===== config.mk =====
export PLATFORM = asap7
export DESIGN_NAME = pixel_event_fifo_flat
export DESIGN_NICKNAME = d
export VERILOG_FILES = /design/src/rtl/pixel_event_fifo_if.sv /design/src/rtl/pixel_event_fifo.sv /design/src/flat_wrapper.sv
export SDC_FILE = /design/constraint.sdc
export NUM_CORES = 1
export LEC_CHECK = 0
export ABC_AREA = 0
export ABC_CLOCK_PERIOD_IN_PS = 330
export BUFFER_PORTS_ARGS = -buffer_cell BUFx4_ASAP7_75t_R
export CAP_MARGIN = 0
export CORE_ASPECT_RATIO = 0.5
export CORE_UTILIZATION = 60
export CORNER = BC
export CTS_CLUSTER_DIAMETER = 25
export CTS_CLUSTER_SIZE = 14
export DETAILED_ROUTE_END_ITERATION = 8
export PLACE_DENSITY = 0.78
export SETUP_SLACK_MARGIN = 10.0
export SYNTH_ARGS = -nofsm -noshare
export SYNTH_HDL_FRONTEND = slang
export SYNTH_SLANG_ARGS = --single-unit

===== constraint.sdc =====
# times in ps, capacitances in fF
create_clock -name grp_release_clk -period 330 [get_ports grp_release_clk]
set_input_delay 33 -clock grp_release_clk [delete_from_list [all_inputs] [get_ports grp_release_clk]]
set_output_delay 33 -clock grp_release_clk [all_outputs]
set_load 2 [all_outputs]

===== src/rtl/pixel_event_fifo_if.sv =====
// pixel_event_fifo_if: readout valid/ready bus carrying packed pixel event words
interface pixel_event_fifo_if #(
    parameter int EVT_W = 25
);
    logic             evt_valid;
    logic             evt_ready;
    logic [EVT_W-1:0] evt_data;
    modport master (output evt_valid, output evt_data, input evt_ready);
    modport slave (input evt_valid, input evt_data, output evt_ready);
endinterface


===== src/rtl/pixel_event_fifo.sv =====
// pixel_event_fifo: stamps granted pixel addresses with a free-running timestamp and
// buffers the event words in a first-word-fall-through FIFO with drop accounting
module pixel_event_fifo #(
    parameter int Lvl_ADD = 2,
    parameter int Low_ADD = 2,
    parameter int TS_W    = 16,
    parameter int DEPTH   = 8,
    parameter int EVT_W   = 1 + TS_W + 2*(Lvl_ADD+Low_ADD)
) (
    input  logic                         grp_release_clk,
    input  logic                         reset_i,
    input  logic                         enable_i,
    input  logic                         active_i,
    input  logic [Lvl_ADD-1:0]           hi_x_add_i,
    input  logic [Lvl_ADD-1:0]           hi_y_add_i,
    input  logic [Low_ADD-1:0]           lo_x_add_i,
    input  logic [Low_ADD-1:0]           lo_y_add_i,
    input  logic                         lo_gnt_valid_i,
    input  logic                         grp_last_i,
    input  logic                         clr_ovf_i,
    pixel_event_fifo_if.master           evt_if,
    output logic [$clog2(DEPTH+1)-1:0]   count_o,
    output logic                         full_o,
    output logic                         empty_o,
    output logic                         overflow_o,
    output logic [7:0]                   drop_cnt_o
);
    localparam int PW = $clog2(DEPTH);
    localparam int CW = $clog2(DEPTH+1);

    logic [EVT_W-1:0] mem_q [DEPTH];
    logic [EVT_W-1:0] evt_word_d;
    logic [PW-1:0]    wr_ptr_q, wr_ptr_d, rd_ptr_q, rd_ptr_d;
    logic [CW-1:0]    count_q, count_d;
    logic [TS_W-1:0]  ts_q, ts_d;
    logic             overflow_q, overflow_d;
    logic [7:0]       drop_cnt_q, drop_cnt_d;
    logic             push_req, pop, wr_en, drop;

    // A full FIFO still accepts a push when the head leaves in the same cycle.
    always_comb begin
        push_req   = enable_i & active_i & lo_gnt_valid_i;
        pop        = evt_if.evt_valid & evt_if.evt_ready;
        wr_en      = push_req & (!full_o | pop);
        drop       = push_req & full_o & !pop;
        evt_word_d = {grp_last_i, ts_q, hi_x_add_i, lo_x_add_i, hi_y_add_i, lo_y_add_i};
        wr_ptr_d   = wr_en ? wr_ptr_q + PW'(1) : wr_ptr_q;
        rd_ptr_d   = pop ? rd_ptr_q + PW'(1) : rd_ptr_q;
        count_d    = count_q + CW'(wr_en) - CW'(pop);
        ts_d       = enable_i ? ts_q + TS_W'(1) : ts_q;
        overflow_d = !clr_ovf_i & (overflow_q | drop);
        drop_cnt_d = clr_ovf_i ? 8'd0 : drop_cnt_q + 8'(drop && drop_cnt_q != 8'hFF);
    end

    always_ff @(posedge grp_release_clk or posedge reset_i) begin
        if (reset_i) begin
            wr_ptr_q   <= '0;
            rd_ptr_q   <= '0;
            count_q    <= '0;
            ts_q       <= '0;
            overflow_q <= 1'b0;
            drop_cnt_q <= 8'd0;
        end else begin
            wr_ptr_q   <= wr_ptr_d;
            rd_ptr_q   <= rd_ptr_d;
            count_q    <= count_d;
            ts_q       <= ts_d;
            overflow_q <= overflow_d;
            drop_cnt_q <= drop_cnt_d;
        end
    end

    always_ff @(posedge grp_release_clk) begin
        if (wr_en) mem_q[wr_ptr_q] <= evt_word_d;
    end

    assign count_o          = count_q;
    assign full_o           = count_q == CW'(DEPTH);
    assign empty_o          = count_q == '0;
    assign overflow_o       = overflow_q;
    assign drop_cnt_o       = drop_cnt_q;
    assign evt_if.evt_valid = !empty_o;
    assign evt_if.evt_data  = mem_q[rd_ptr_q];
endmodule


===== src/flat_wrapper.sv =====
// flat-port wrapper written by rule: the top's interface ports become plain ports
module pixel_event_fifo_flat 
#(
    parameter int Lvl_ADD = 2,
    parameter int Low_ADD = 2,
    parameter int TS_W    = 16,
    parameter int DEPTH   = 8,
    parameter int EVT_W   = 1 + TS_W + 2*(Lvl_ADD+Low_ADD)
)
  (grp_release_clk, reset_i, enable_i, active_i, hi_x_add_i, hi_y_add_i, lo_x_add_i, lo_y_add_i, lo_gnt_valid_i, grp_last_i, clr_ovf_i, count_o, full_o, empty_o, overflow_o, drop_cnt_o, evt_if_evt_valid, evt_if_evt_data, evt_if_evt_ready);
  pixel_event_fifo_if #(.EVT_W(EVT_W)) evt_if_i ();
  input  logic grp_release_clk;
  input  logic reset_i;
  input  logic enable_i;
  input  logic active_i;
  input  logic [Lvl_ADD-1:0] hi_x_add_i;
  input  logic [Lvl_ADD-1:0] hi_y_add_i;
  input  logic [Low_ADD-1:0] lo_x_add_i;
  input  logic [Low_ADD-1:0] lo_y_add_i;
  input  logic lo_gnt_valid_i;
  input  logic grp_last_i;
  input  logic clr_ovf_i;
  output logic [$clog2(DEPTH+1)-1:0] count_o;
  output logic full_o;
  output logic empty_o;
  output logic overflow_o;
  output logic [7:0] drop_cnt_o;
  output wire logic [$bits(evt_if_i.evt_valid)-1:0] evt_if_evt_valid;
  output wire logic [$bits(evt_if_i.evt_data)-1:0] evt_if_evt_data;
  input wire logic [$bits(evt_if_i.evt_ready)-1:0] evt_if_evt_ready;
  assign evt_if_evt_valid = evt_if_i.evt_valid;
  assign evt_if_evt_data = evt_if_i.evt_data;
  assign evt_if_i.evt_ready = evt_if_evt_ready;
  pixel_event_fifo #(.Lvl_ADD(Lvl_ADD), .Low_ADD(Low_ADD), .TS_W(TS_W), .DEPTH(DEPTH), .EVT_W(EVT_W)) u_core (.grp_release_clk(grp_release_clk), .reset_i(reset_i), .enable_i(enable_i), .active_i(active_i), .hi_x_add_i(hi_x_add_i), .hi_y_add_i(hi_y_add_i), .lo_x_add_i(lo_x_add_i), .lo_y_add_i(lo_y_add_i), .lo_gnt_valid_i(lo_gnt_valid_i), .grp_last_i(grp_last_i), .clr_ovf_i(clr_ovf_i), .evt_if(evt_if_i), .count_o(count_o), .full_o(full_o), .empty_o(empty_o), .overflow_o(overflow_o), .drop_cnt_o(drop_cnt_o));
endmodule

### After elaboration in Yosys (flattened, before gate mapping)

Memory sizes are Yosys's and may differ from the RTL's.
Cells that the tools add are included.

| word-level totals | value |
|---|---|
| flip-flop bits (word level) | 35 |
| bits in writable memories | 200 |
| bits of input ports | 16 |
| output and inout bits | 41 |
| logic and storage cells | 33 |
| memories | 1 |

Memories:

| name | depth | width | rd ports | clocked after memory_dff | wr ports | RTL line | source |
|---|---|---|---|---|---|---|---|
| u_core.mem_q | 8 | 25 | 1 | 0 | 1 | pixel_event_fifo.sv:31 | `logic [EVT_W-1:0] mem_q [DEPTH];` |

| cells by class | value |
|---|---|
| add/sub/neg operators | 6 |
| equal/unequal tests | 2 |
| multiplexer cells | 3 |
| bitwise gates (word level) | 9 |
| reductions and logical operators | 6 |

Operators with widths:

| operator | number |
|---|---|
| $add 16x1->16 const B | 1 |
| $add 8x1->8 | 1 |
| $mux 8 | 1 |
| $ne 8x8->1 const B | 1 |
| $and 1x1->1 | 7 |
| $add 3x1->3 const B | 2 |
| $add 4x1->4 | 1 |
| $eq 4x4->1 const B | 1 |
| $logic_not 1->1 | 4 |
| $logic_not 4->1 | 1 |
| $sub 4x1->4 | 1 |
| $mux 1 | 2 |
| $or 1x1->1 | 2 |
| $logic_and 1x1->1 | 1 |

### Longest topological paths before layout

Gate-level depths: netlist of run 1.

| depth | value |
|---|---|
| depth after elaboration | 8 |
| depth in mapped cells | 8 |
| gate-level depth less buffers | 6 |

### Worst setup path before layout of run 1

OpenSTA, ideal clock, no wires.

| timing path | value |
|---|---|
| path type | register -> register |
| start | register u_core.count_q[1], in the netlist u_core.count_o[1] |
| end | register u_core.count_q[2], in the netlist u_core.count_o[2] |
| setup time | 14.7 ps |
| arrival time | 216.8 ps |
| required time | 315.3 ps |
| path slack | 98.5 ps |
| stages on the path, launching flop included | 8 |
| path buffers | 1 |
| period minus slack after synthesis | 231.5 ps |
| path through | DFFASRHQNx1 -> AND3x1 -> AO31x2 -> BUFx2 -> AO21x1 -> FAx1 -> XNOR2x2 -> XNOR2x2 |

| between the ends | value |
|---|---|
| longest elaborated chain between the ends | 7 |
| elaborated cells between the ends (all ways) | 9 |
| those cells by class | add/sub: 2; eq/ne: 1; bitwise: 3; reduce/logical: 3 |

Ends and longest elaborated chain:

| item | RTL line | source |
|---|---|---|
| from (decl) | pixel_event_fifo.sv:34 | `logic [CW-1:0] count_q, count_d;` |
| from (signal assigned) | pixel_event_fifo.sv:66 | `count_q <= count_d;` |
| $logic_not 4->1 | pixel_event_fifo.sv:79 | `assign empty_o = count_q == '0;` |
| $logic_not 1->1 | pixel_event_fifo.sv:82 | `assign evt_if.evt_valid = !empty_o;` |
| $and 1x1->1 | pixel_event_fifo.sv:43 | `pop = evt_if.evt_valid & evt_if.evt_ready;` |
| $or 1x1->1 | pixel_event_fifo.sv:44 | `wr_en = push_req & (!full_o \| pop);` |
| $and 1x1->1 | pixel_event_fifo.sv:44 |  |
| $add 4x1->4 | pixel_event_fifo.sv:49 | `count_d = count_q + CW'(wr_en) - CW'(pop);` |
| $sub 4x1->4 (*) | pixel_event_fifo.sv:49 |  |
| via u_core.count_d[2] | pixel_event_fifo.sv:34 |  |

The timed path passes the listed nets; every way through them passes the cells marked *.
A chain may end at the register's enable or synchronous reset.

### Worst setup path after layout of run 1

| timing path | value |
|---|---|
| start | register u_core.rd_ptr_q[0] |
| end | output port evt_if_evt_data[6] |

| between the ends | value |
|---|---|
| longest elaborated chain between the ends | 1 |

Ends and longest elaborated chain:

| item | RTL line | source |
|---|---|---|
| from (decl) | pixel_event_fifo.sv:33 | `logic [PW-1:0] wr_ptr_q, wr_ptr_d, rd_ptr_q, rd_ptr_d;` |
| from (signal assigned) | pixel_event_fifo.sv:65 | `rd_ptr_q <= rd_ptr_d;` |
| $mem_v2 8x25 | - |  |
| to (decl) | flat_wrapper.sv:29 | `output wire logic [$bits(evt_if_i.evt_data)-1:0] evt_if_evt_data;` |

No other way between the ends.

==> impl_metrics.json, run 1 <==
{
  "rows": 43,
  "cts.htree.levels": 1,
  "cts_max_path_buffers": 3,
  "setup_violations": 0,
  "vias_per_cell": 8.29,
  "crit_chain": "BUFx6f, BUFx10, NAND2x1, OA211x2, OR3x1, OA21x2, BUFx4",
  "p_per_area_nw_per_um2": 33400,
  "grt_start_max_net_pins": 70,
  "rsz0062_at_grt": "false",
  "worst_pin_slew_ps": 231,
  "path_clk_slew_ps": 11,
  "synth-async-reset-ratio_pct": 14.9,
  "pre_cts_ws_ps": 74.4,
  "cp_top_family": "buffers and inverters",
  "crit_required_ps": 297,
  "drive_gt1_share_pct": 26.1,
  "yosys.area.top_type": "DFFHQNx1",
  "skew_ps": 6.63,
  "grt_pass1_vias": 10726,
  "cp_slowest_stage_delay_ps": 46,
  "critical_path_depth": 7,
  "synthDominantCellAreaShare_pct": 34.6,
  "dp_hpwl_um": 2050,
  "synth.yosys.seq_area_share_pct": 42.5,
  "p_leak_nw": 108,
  "grt_pass1_wl_um": 5510,
  "critPathSlowestCell": "DFFASRHQNx1",
  "grt_overflow_total": 0,
  "hold_path_depth": 4,
  "dr.pass1.iters": 4,
  "core_um2": 275,
  "wl_m4_um": 487,
  "synth_common_cells": "DFFHQNx1, INVx1, AND3x1",
  "syn-instance-count": 1318,
  "nets": 1362,
  "drt_iter0_markers": 348,
  "ys.warnings.count": 1,
  "vias": 11938,
  "finalHoldViolCount": 0,
  "placedCellCount": 1389,
  "ant_nets": 0,
  "period_needed_ps": 321,
  "drv_cap": 0,
  "yosysMostFrequentCell": "DFFHQNx1",
  "finalNonFillerCells": 1440,
  "root_buffer": "BUFx8",
  "track_usage_pct": 11.9,
  "wl_m2_um": 1270,
  "tns_ps": 0,
  "ir_drop_v": 0.0186,
  "routed_wl_um": 3560,
  "numCtsBuffers": 20,
  "die_h_um": 13.9,
  "die_width_um": 25.7,
  "reg2reg_depth": 5,
  "diodes": 0,
  "cts_sinks": 235,
  "final.setup.worst_slack_ps": 8.90,
  "netlist_area_um2": 169,
  "wl_per_cell_um": 2.47,
  "port_buffers": 56,
  "timing.final.crit_share_pct": 97.3,
  "min_path_type": "input port to flip-flop",
  "dieArea_um2": 356,
  "synthTopCellsByArea": "DFFHQNx1, AOI21x1, DFFASRHQNx1, AND3x1, OA21x2",
  "path_class": "flip-flop to output port",
  "startpoint_type": "flip-flop",
  "slew_headroom_pct": 27.9,
  "synth-seq-cells": 235,
  "cts_tree": "built",
  "ioPinCount": 57,
  "synth_flop_cell": "DFFHQNx1",
  "gp_congestion": 0.549,
  "drv_slew": 0,
  "syn2layout_area_growth_pct": 6.54,
  "start_util_pct": 61.4,
  "fillers": 1369,
  "synth.avg_cell_area_um2": 0.128,
  "status": "finished clean",
  "arrival_ps": 288,
  "drc": 0,
  "critPathBufInv": 3,
  "fmax_ghz": 3.11,
  "m3WireLength_um": 1720,
  "synth.distinct_cells": 32,
  "end_kind": "output port",
  "clock_latency_ps": 67,
  "crit_fanout": 59,
  "hold_ws_ps": 3.61
}
[logic make-up after synthesis]
| kind of cell | after synthesis | synth area share, % |
|---|---|---|
| simple gates | 348 | 18.7 |
| other cells | 1 | 0.0260 |
| fa+ha+maj | 1 | 0.121 |
| compound gates | 420 | 26.6 |
| xor+xnor | 20 | 1.90 |
| buf+inv | 293 | 10.2 |
| flops | 235 | 42.5 |
[per-stage QoR]
stage	utilization (%)	power, mW	cell area, um2
floorplan	-	4.57	170
global placement	62.2	4.96	171
detailed placement	62.2	5.00	171
CTS	65.2	5.97	179
global route	65.4	6.18	180
finish	65.4	6.00	180
[timing repair]
item	4_1_cts	5_1_grt
setup endpoints to repair	0	7
gates resized for setup	0	2
setup buffers	0	6
endpoints found under the hold margin	52	0
hold buffers	14	0
[power breakdown]
part / switching [mW] / leakage, nW / internal [mW]
clock: 0.407 / 6.95 / 0.591
combinational: 1.21 / 68.0 / 1.41
sequential: 0.440 / 32.9 / 1.94
[flip-flops by register name, summed over array words and instances (netlist names)]
| register | count |
|---|---|
| u_core.ts_q | 16 |
| u_core.mem_q | 200 |
| u_core.overflow_o | 1 |
| u_core.drop_cnt_o | 8 |
| u_core.rd_ptr_q | 3 |
| u_core.count_o | 4 |
| u_core.wr_ptr_q | 3 |
[area by class of cell]
type	instances	area, um2	area share (%)
multi-input cells	789	79.8	44.4
flip-flops and latches	235	71.6	39.9
repair buffers	103	9.91	5.52
clock buffers	31	7.19	4.00
inverters	161	7.06	3.93
well taps	86	2.51	1.40
tie cells	35	1.53	0.853
[path summary, 6_finish.rpt]
| path | startpoint | end | slack (ps) |
|---|---|---|---|
| setup / recovery | u_core.rd_ptr_q[0] | evt_if_evt_data[6] | 9 |
| hold / removal | clr_ovf_i | u_core.drop_cnt_o[1] | 4 |
| setup reg to reg | u_core.count_o[2] | u_core.mem_q[2][6] | 59 |
| hold reg to reg | u_core.mem_q[4][10] | u_core.mem_q[4][10] | 36 |
| max in group asynchronous | reset_i | u_core.ts_q[4] | 263 |
| min in group asynchronous | reset_i | u_core.drop_cnt_o[0] | 33 |
[tightest hold or removal path: stages]
cell	delay [ps]
BUFx2	10
BUFx4	17
NOR2x1	6
AO21x1	14
[per-layer routing]
| metal | vias up | share of wire, % | GRT usage, % |
|---|---|---|---|
| M1 | 4434 | - | - |
| M5 | 0 | 2.3 | 1.67 |
| M7 | - | 0 | 0 |
| M4 | 91 | 14 | 2.75 |
| M2 | 6565 | 36 | 29.4 |
| M3 | 848 | 48 | 24.2 |
| M6 | 0 | 0 | 0 |
[layout by cell type, fill, tap and decap left out, types with 4 or more instances in the layout]
cell / n
DFFHQNx1: 200
INVx1: 160
AND3x1: 133
AOI21x1: 126
OA21x2: 105
AO21x1: 103
NAND2x1: 83
OA211x2: 77
OR3x1: 67
BUFx4: 56
DFFASRHQNx1: 35
TIEHIx1: 35
NOR2x1: 30
BUFx3: 29
BUFx2: 23
BUFx16f: 18
XOR2x2: 12
XNOR2x2: 8
AND2x2: 7
OR5x1: 6
OR4x1: 6
OAI21x1: 5
NAND3x1: 4
AND4x1: 4
(Power assumes the default switching activity.)
==> run 2, diff against run 1 <==
Settings changed: ABC_CLOCK_PERIOD_IN_PS 330 to 320.
Clock period 330 ps to 320 ps, I/O delays scaled along.
==> run 2 against run 1 <==
Final area is 0.41% higher. Routed wire length is 1.7% higher. Setup slack worse by 1.1 ps. Hold slack better by 3.0 ps. Clock skew is 0.88 ps lower. Clock-buffer cell count is 1 lower. Register-to-register slack worse by 4 ps. Core utilization is 0.27 points higher. Sequential power is 2% higher. Clock power hardly changed.
==> impl_metrics.json, run 2 (synthesis gave the netlist of run 1 again) <==
{
  "die_width_um": 25.7,
  "wl_m2_um": 1300,
  "start_util_pct": 61.4,
  "grt_pass1_vias": 10862,
  "worst_pin_slew_ps": 177,
  "routed_wl_um": 3620,
  "finalHoldViolCount": 0,
  "p_per_area_nw_per_um2": 34400,
  "final.setup.worst_slack_ps": 7.76,
  "grt_overflow_total": 0,
  "skew_ps": 5.76,
  "grt_start_max_net_pins": 67,
  "end_kind": "output port",
  "period_needed_ps": 312,
  "min_path_type": "input port to flip-flop",
  "cts_sinks": 235,
  "tns_ps": 0,
  "regArea_um2": 71.6,
  "wl_per_cell_um": 2.51,
  "hold_path_depth": 3,
  "wl_m4_um": 532,
  "vias_per_cell": 8.30,
  "p_leak_nw": 109,
  "cts_tree": "built",
  "fillers": 1394,
  "grt_pass1_wl_um": 5620,
  "diodes": 0,
  "nets": 1368,
  "status": "finished clean",
  "setup_violations": 0,
  "cts.htree.levels": 1,
  "gp_congestion": 0.546,
  "clock_latency_ps": 66,
  "drive_gt1_share_pct": 26.4,
  "rows": 43,
  "arrival_ps": 280,
  "path_class": "flip-flop to output port",
  "rsz0062_at_grt": "true",
  "numCtsBuffers": 20,
  "dieArea_um2": 356,
  "startpoint_type": "flip-flop",
  "core_um2": 275,
  "pre_cts_ws_ps": 61.8,
  "ir_drop_v": 0.0148,
  "drc": 0,
  "dr.pass1.iters": 4,
  "crit_fanout": 51,
  "final_cell_area_um2": 180,
  "regMostFlops": "u_core.mem_q",
  "final_cell_mix": "DFFHQNx1, INVx1, AND3x1",
  "root_buffer": "BUFx8",
  "path_clk_slew_ps": 10,
  "ioPinCount": 57,
  "cts_max_path_buffers": 3,
  "timing.final.crit_share_pct": 97.6,
  "vias": 11991,
  "m3WireLength_um": 1710,
  "slew_headroom_pct": 44.5,
  "dp_hpwl_um": 2170,
  "syn2layout_area_growth_pct": 6.97,
  "ant_nets": 0,
  "fmax_ghz": 3.20,
  "place_area_um2": 172,
  "track_usage_pct": 12.1,
  "reg2reg_depth": 4,
  "drt_iter0_markers": 306,
  "multiInputGateArea_um2": 79.8,
  "drv_slew": 0,
  "port_buffers": 56,
  "die_h_um": 13.9,
  "crit_required_ps": 288,
  "mostFrequentLayoutCell": "DFFHQNx1",
  "drv_cap": 0,
  "largest_reg_flops": 200
}
==> run 2: changes by cell type in the layout (fill, tap and decap cells not counted) <==
cell    delta
BUFx6f     +4
BUFx3      -2
BUFx4      +2
BUFx4f     +1
==> run 2: report_power, final <==
part | total (mW) | switching, mW | internal, mW
sequential | 2.43 | 0.423 | 2.00
combinational | 2.76 | 1.30 | 1.46
clock | 1.02 | 0.416 | 0.606
total | 6.21 | 2.13 | 4.07
==> run 2: final cells by class <==
type,instances,area share [%]
inverter,161,3.91
timing repair buffer,109,5.94
clock buffer,30,3.95
sequential,235,39.7
multi-input combinational,789,44.2
tie,35,0.849
tap,86,1.39
==> run 2: per-layer routing <==
metal  share of wire [%]  track usage [%]  vias to the layer above
M7                     0                0                        -
M6                     0                0                        0
M5                   2.2             1.77                        0
M4                    15             2.73                       92
M3                    47             24.2                      955
M2                    36             30.3                     6499
M1                     -                -                     4445
==> run 2: final timing paths <==
path / from / end / slack (ps)
setup / recovery: u_core.rd_ptr_q[1] / evt_if_evt_data[7] / 8
hold reg to reg: u_core.mem_q[4][17] / u_core.mem_q[4][17] / 36
hold / removal: enable_i / u_core.ts_q[0] / 7
max in group asynchronous: reset_i / u_core.ts_q[1] / 283
setup reg to reg: u_core.count_o[0] / u_core.mem_q[6][5] / 55
min in group asynchronous: reset_i / u_core.ts_q[15] / 9
==> run 2: stage by stage <==
step	hold WS, ps	total power, mW	instances	utilization, %
CTS	0.0294	6.19	1444	65.6
global placement	35.9	5.14	1399	62.6
floorplan	26.0	4.72	1352	-
global route	3.98	6.38	1445	65.6
detailed placement	36.2	5.18	1399	62.6
finish	6.58	6.21	1445	65.6
==> run 2: critical path: stages, from the launching register on <==
cell and delay [ps]:
DFFASRHQNx1 41, BUFx4 37, OA211x2 54, OR3x1 22, OA21x2 14, BUFx4 19
==> run 2: repair_timing <==
action,in CTS,in global routing
gates resized for setup,0,4
gates cloned,0,0
endpoints found under the hold margin,65,1
hold buffers,14,1
endpoints found under the setup margin,7,18
pin swaps,0,1
setup buffers,1,0
==> run 3, diff against run 2 <==
--- a/constraint.sdc
+++ b/constraint.sdc
@@ -3,3 +3,3 @@
 set_input_delay 32 -clock grp_release_clk [delete_from_list [all_inputs] [get_ports grp_release_clk]]
 set_output_delay 32 -clock grp_release_clk [all_outputs]
-set_load 2 [all_outputs]
+set_load 10 [all_outputs]
==> run 3 against run 2 <==
The run now ends with negative setup slack unresolved. Sequential cell count unchanged. Hold slack got worse by 4.8 ps. Via count increased by 0.61%. Setup slack got worse by 26 ps. Clock skew increased by 2.1 ps. Die area unchanged. Clock-buffer cell count unchanged. Combinational power increased by 16%. First-iteration DRC count increased by 12%. Global-route usage decreased by 0.093 points. Maximum frequency decreased by 7.7%. Core utilization about the same. Critical path type unchanged. Critical endpoint is now evt_if_evt_data[2]. Largest cell class unchanged. Highest routed layer is now M6.
==> impl_metrics.json, run 3 (synthesis gave the netlist of run 1 again) <==
{
  "status": "complete, but fails checks",
  "violations": "negative setup slack",
  "end_kind": "output port",
  "tns_ps": -65.7,
  "m3WireLength_um": 1640,
  "min_path_type": "input port to async pin",
  "arrival_ps": 306,
  "p_leak_nw": 109,
  "final_cell_mix": "DFFHQNx1, INVx1, AND3x1",
  "grt_pass1_wl_um": 5590,
  "vias_per_cell": 8.37,
  "switching_share_pct": 38.3,
  "diodes": 0,
  "nets": 1364,
  "placedCellCount": 1393,
  "power_frac_seq_pct": 36.4,
  "critPathSlowestCell": "DFFASRHQNx1",
  "crit_required_ps": 288,
  "gp_congestion": 0.553,
  "dieArea_um2": 356,
  "pwr-share-clk_pct": 15.4,
  "ant_nets": 0,
  "path_class": "flip-flop to output port",
  "pre_cts_ws_ps": 54.6,
  "setup_violations": 6,
  "p_total_mw": 6.64,
  "cts_tree": "built",
  "fmax_ghz": 2.96,
  "crit_fanout": 61,
  "final_cell_area_um2": 180,
  "dr.pass1.iters": 4,
  "grt_overflow_total": 0,
  "wl_m4_um": 538,
  "p_per_area_nw_per_um2": 36800,
  "drive_gt1_share_pct": 26.2,
  "cp_slowest_stage_delay_ps": 42,
  "start_util_pct": 61.4,
  "port_buffers": 56,
  "rrSetupSlack_ps": 43,
  "cts_sinks": 235,
  "die_h_um": 13.9,
  "path_clk_slew_ps": 11,
  "drv_slew": 0,
  "regMostFlops": "u_core.mem_q",
  "track_usage_pct": 12.0,
  "largest_reg_flops": 200,
  "vias": 12064,
  "place_area_um2": 172,
  "fillers": 1374,
  "slew_headroom_pct": 43.4,
  "dp_hpwl_um": 2130,
  "drt_iter0_markers": 343,
  "rows": 43,
  "wl_m2_um": 1330,
  "timing.final.crit_share_pct": 106,
  "worst_pin_slew_ps": 181,
  "netSwitchingPower_mw": 2.54,
  "grt_start_max_net_pins": 72,
  "finalHoldViolCount": 0,
  "clock_latency_ps": 68,
  "cts.htree.levels": 1,
  "root_buffer": "BUFx8",
  "period_needed_ps": 338,
  "startpoint_type": "flip-flop",
  "p_int_mw": 4.10,
  "ir_drop_v": 0.0162,
  "skew_ps": 7.83,
  "drv_cap": 0,
  "grt_pass1_vias": 10781,
  "syn2layout_area_growth_pct": 7.01,
  "cts_max_path_buffers": 3,
  "wl_per_cell_um": 2.49,
  "final.setup.worst_slack_ps": -18.4,
  "routed_wl_um": 3590,
  "die_width_um": 25.7,
  "rsz0062_at_grt": "false",
  "core_um2": 275,
  "numCtsBuffers": 20,
  "drc": 0,
  "finalNonFillerCells": 1441,
  "combPwrFrac_pct": 48.1,
  "crit_chain": "BUFx6f, BUFx24, NAND2x1, OA211x2, AO21x1, OA21x2, BUFx4",
  "ioPinCount": 57,
  "mostFrequentLayoutCell": "DFFHQNx1"
}
[run 3: worst max-delay path, delay by kind of cell (launching register included)]
family	cells	cell delay, ps
simple gates	1	31
flops	1	42
compound gates	3	53
buf+inv	3	64
[run 3: final cells by class]
type | instances | area, um2 | area share [%]
repair buffers | 105 | 10.8 | 5.98
tie cells | 35 | 1.53 | 0.849
well taps | 86 | 2.51 | 1.39
clock buffers | 30 | 7.12 | 3.95
inverters | 161 | 7.06 | 3.91
multi-input cells | 789 | 79.8 | 44.2
flip-flops and latches | 235 | 71.6 | 39.7
[run 3: final timing paths]
check                                         start                   to  depth (start not counted)
worst max-delay path             u_core.rd_ptr_q[0]   evt_if_evt_data[2]                          7
worst min-delay path                        reset_i      u_core.ts_q[11]                          2
worst max register to register    u_core.count_o[0]   u_core.mem_q[7][2]                          4
worst min register to register  u_core.mem_q[3][22]  u_core.mem_q[3][22]                          1
max in group asynchronous                   reset_i       u_core.ts_q[1]                          3
min in group grp_release_clk               enable_i       u_core.ts_q[0]                          3
[run 3: power groups by stage]
stage	logic, mW	clock network, mW	registers [mW]
floorplan	2.80	0	2.33
global placement	3.11	0	2.44
detailed placement	3.13	0	2.46
CTS	3.18	1.02	2.42
global route	3.31	1.06	2.45
finish	3.20	1.02	2.42
[run 3: metrics by stage]
stage / hold WS (ps) / utilization [%]
2_1_floorplan: 26.0 / -
3_3_place_gp: 35.8 / 62.5
3_5_place_dp: 36.2 / 62.5
4_1_cts: 0.507 / 65.6
5_1_grt: 2.02 / 65.7
6_report: 1.78 / 65.7
[run 3: layer usage]
metal | up-vias | global-route usage, % | part of all wire, %
M7 | - | 0 | 0
M1 | 4437 | - | -
M5 | 2 | 1.53 | 1.8
M6 | 0 | 0 | 0.28
M3 | 947 | 23.3 | 46
M4 | 80 | 3.14 | 15
M2 | 6598 | 30.7 | 37
[run 3: what timing repair did]
action,in CTS,in global routing
hold buffers,14,1
setup buffers,2,0
endpoints found under the setup margin,9,19
cloned,1,0
gates resized for setup,2,4
hold endpoints to repair,53,1
pin swaps,0,3
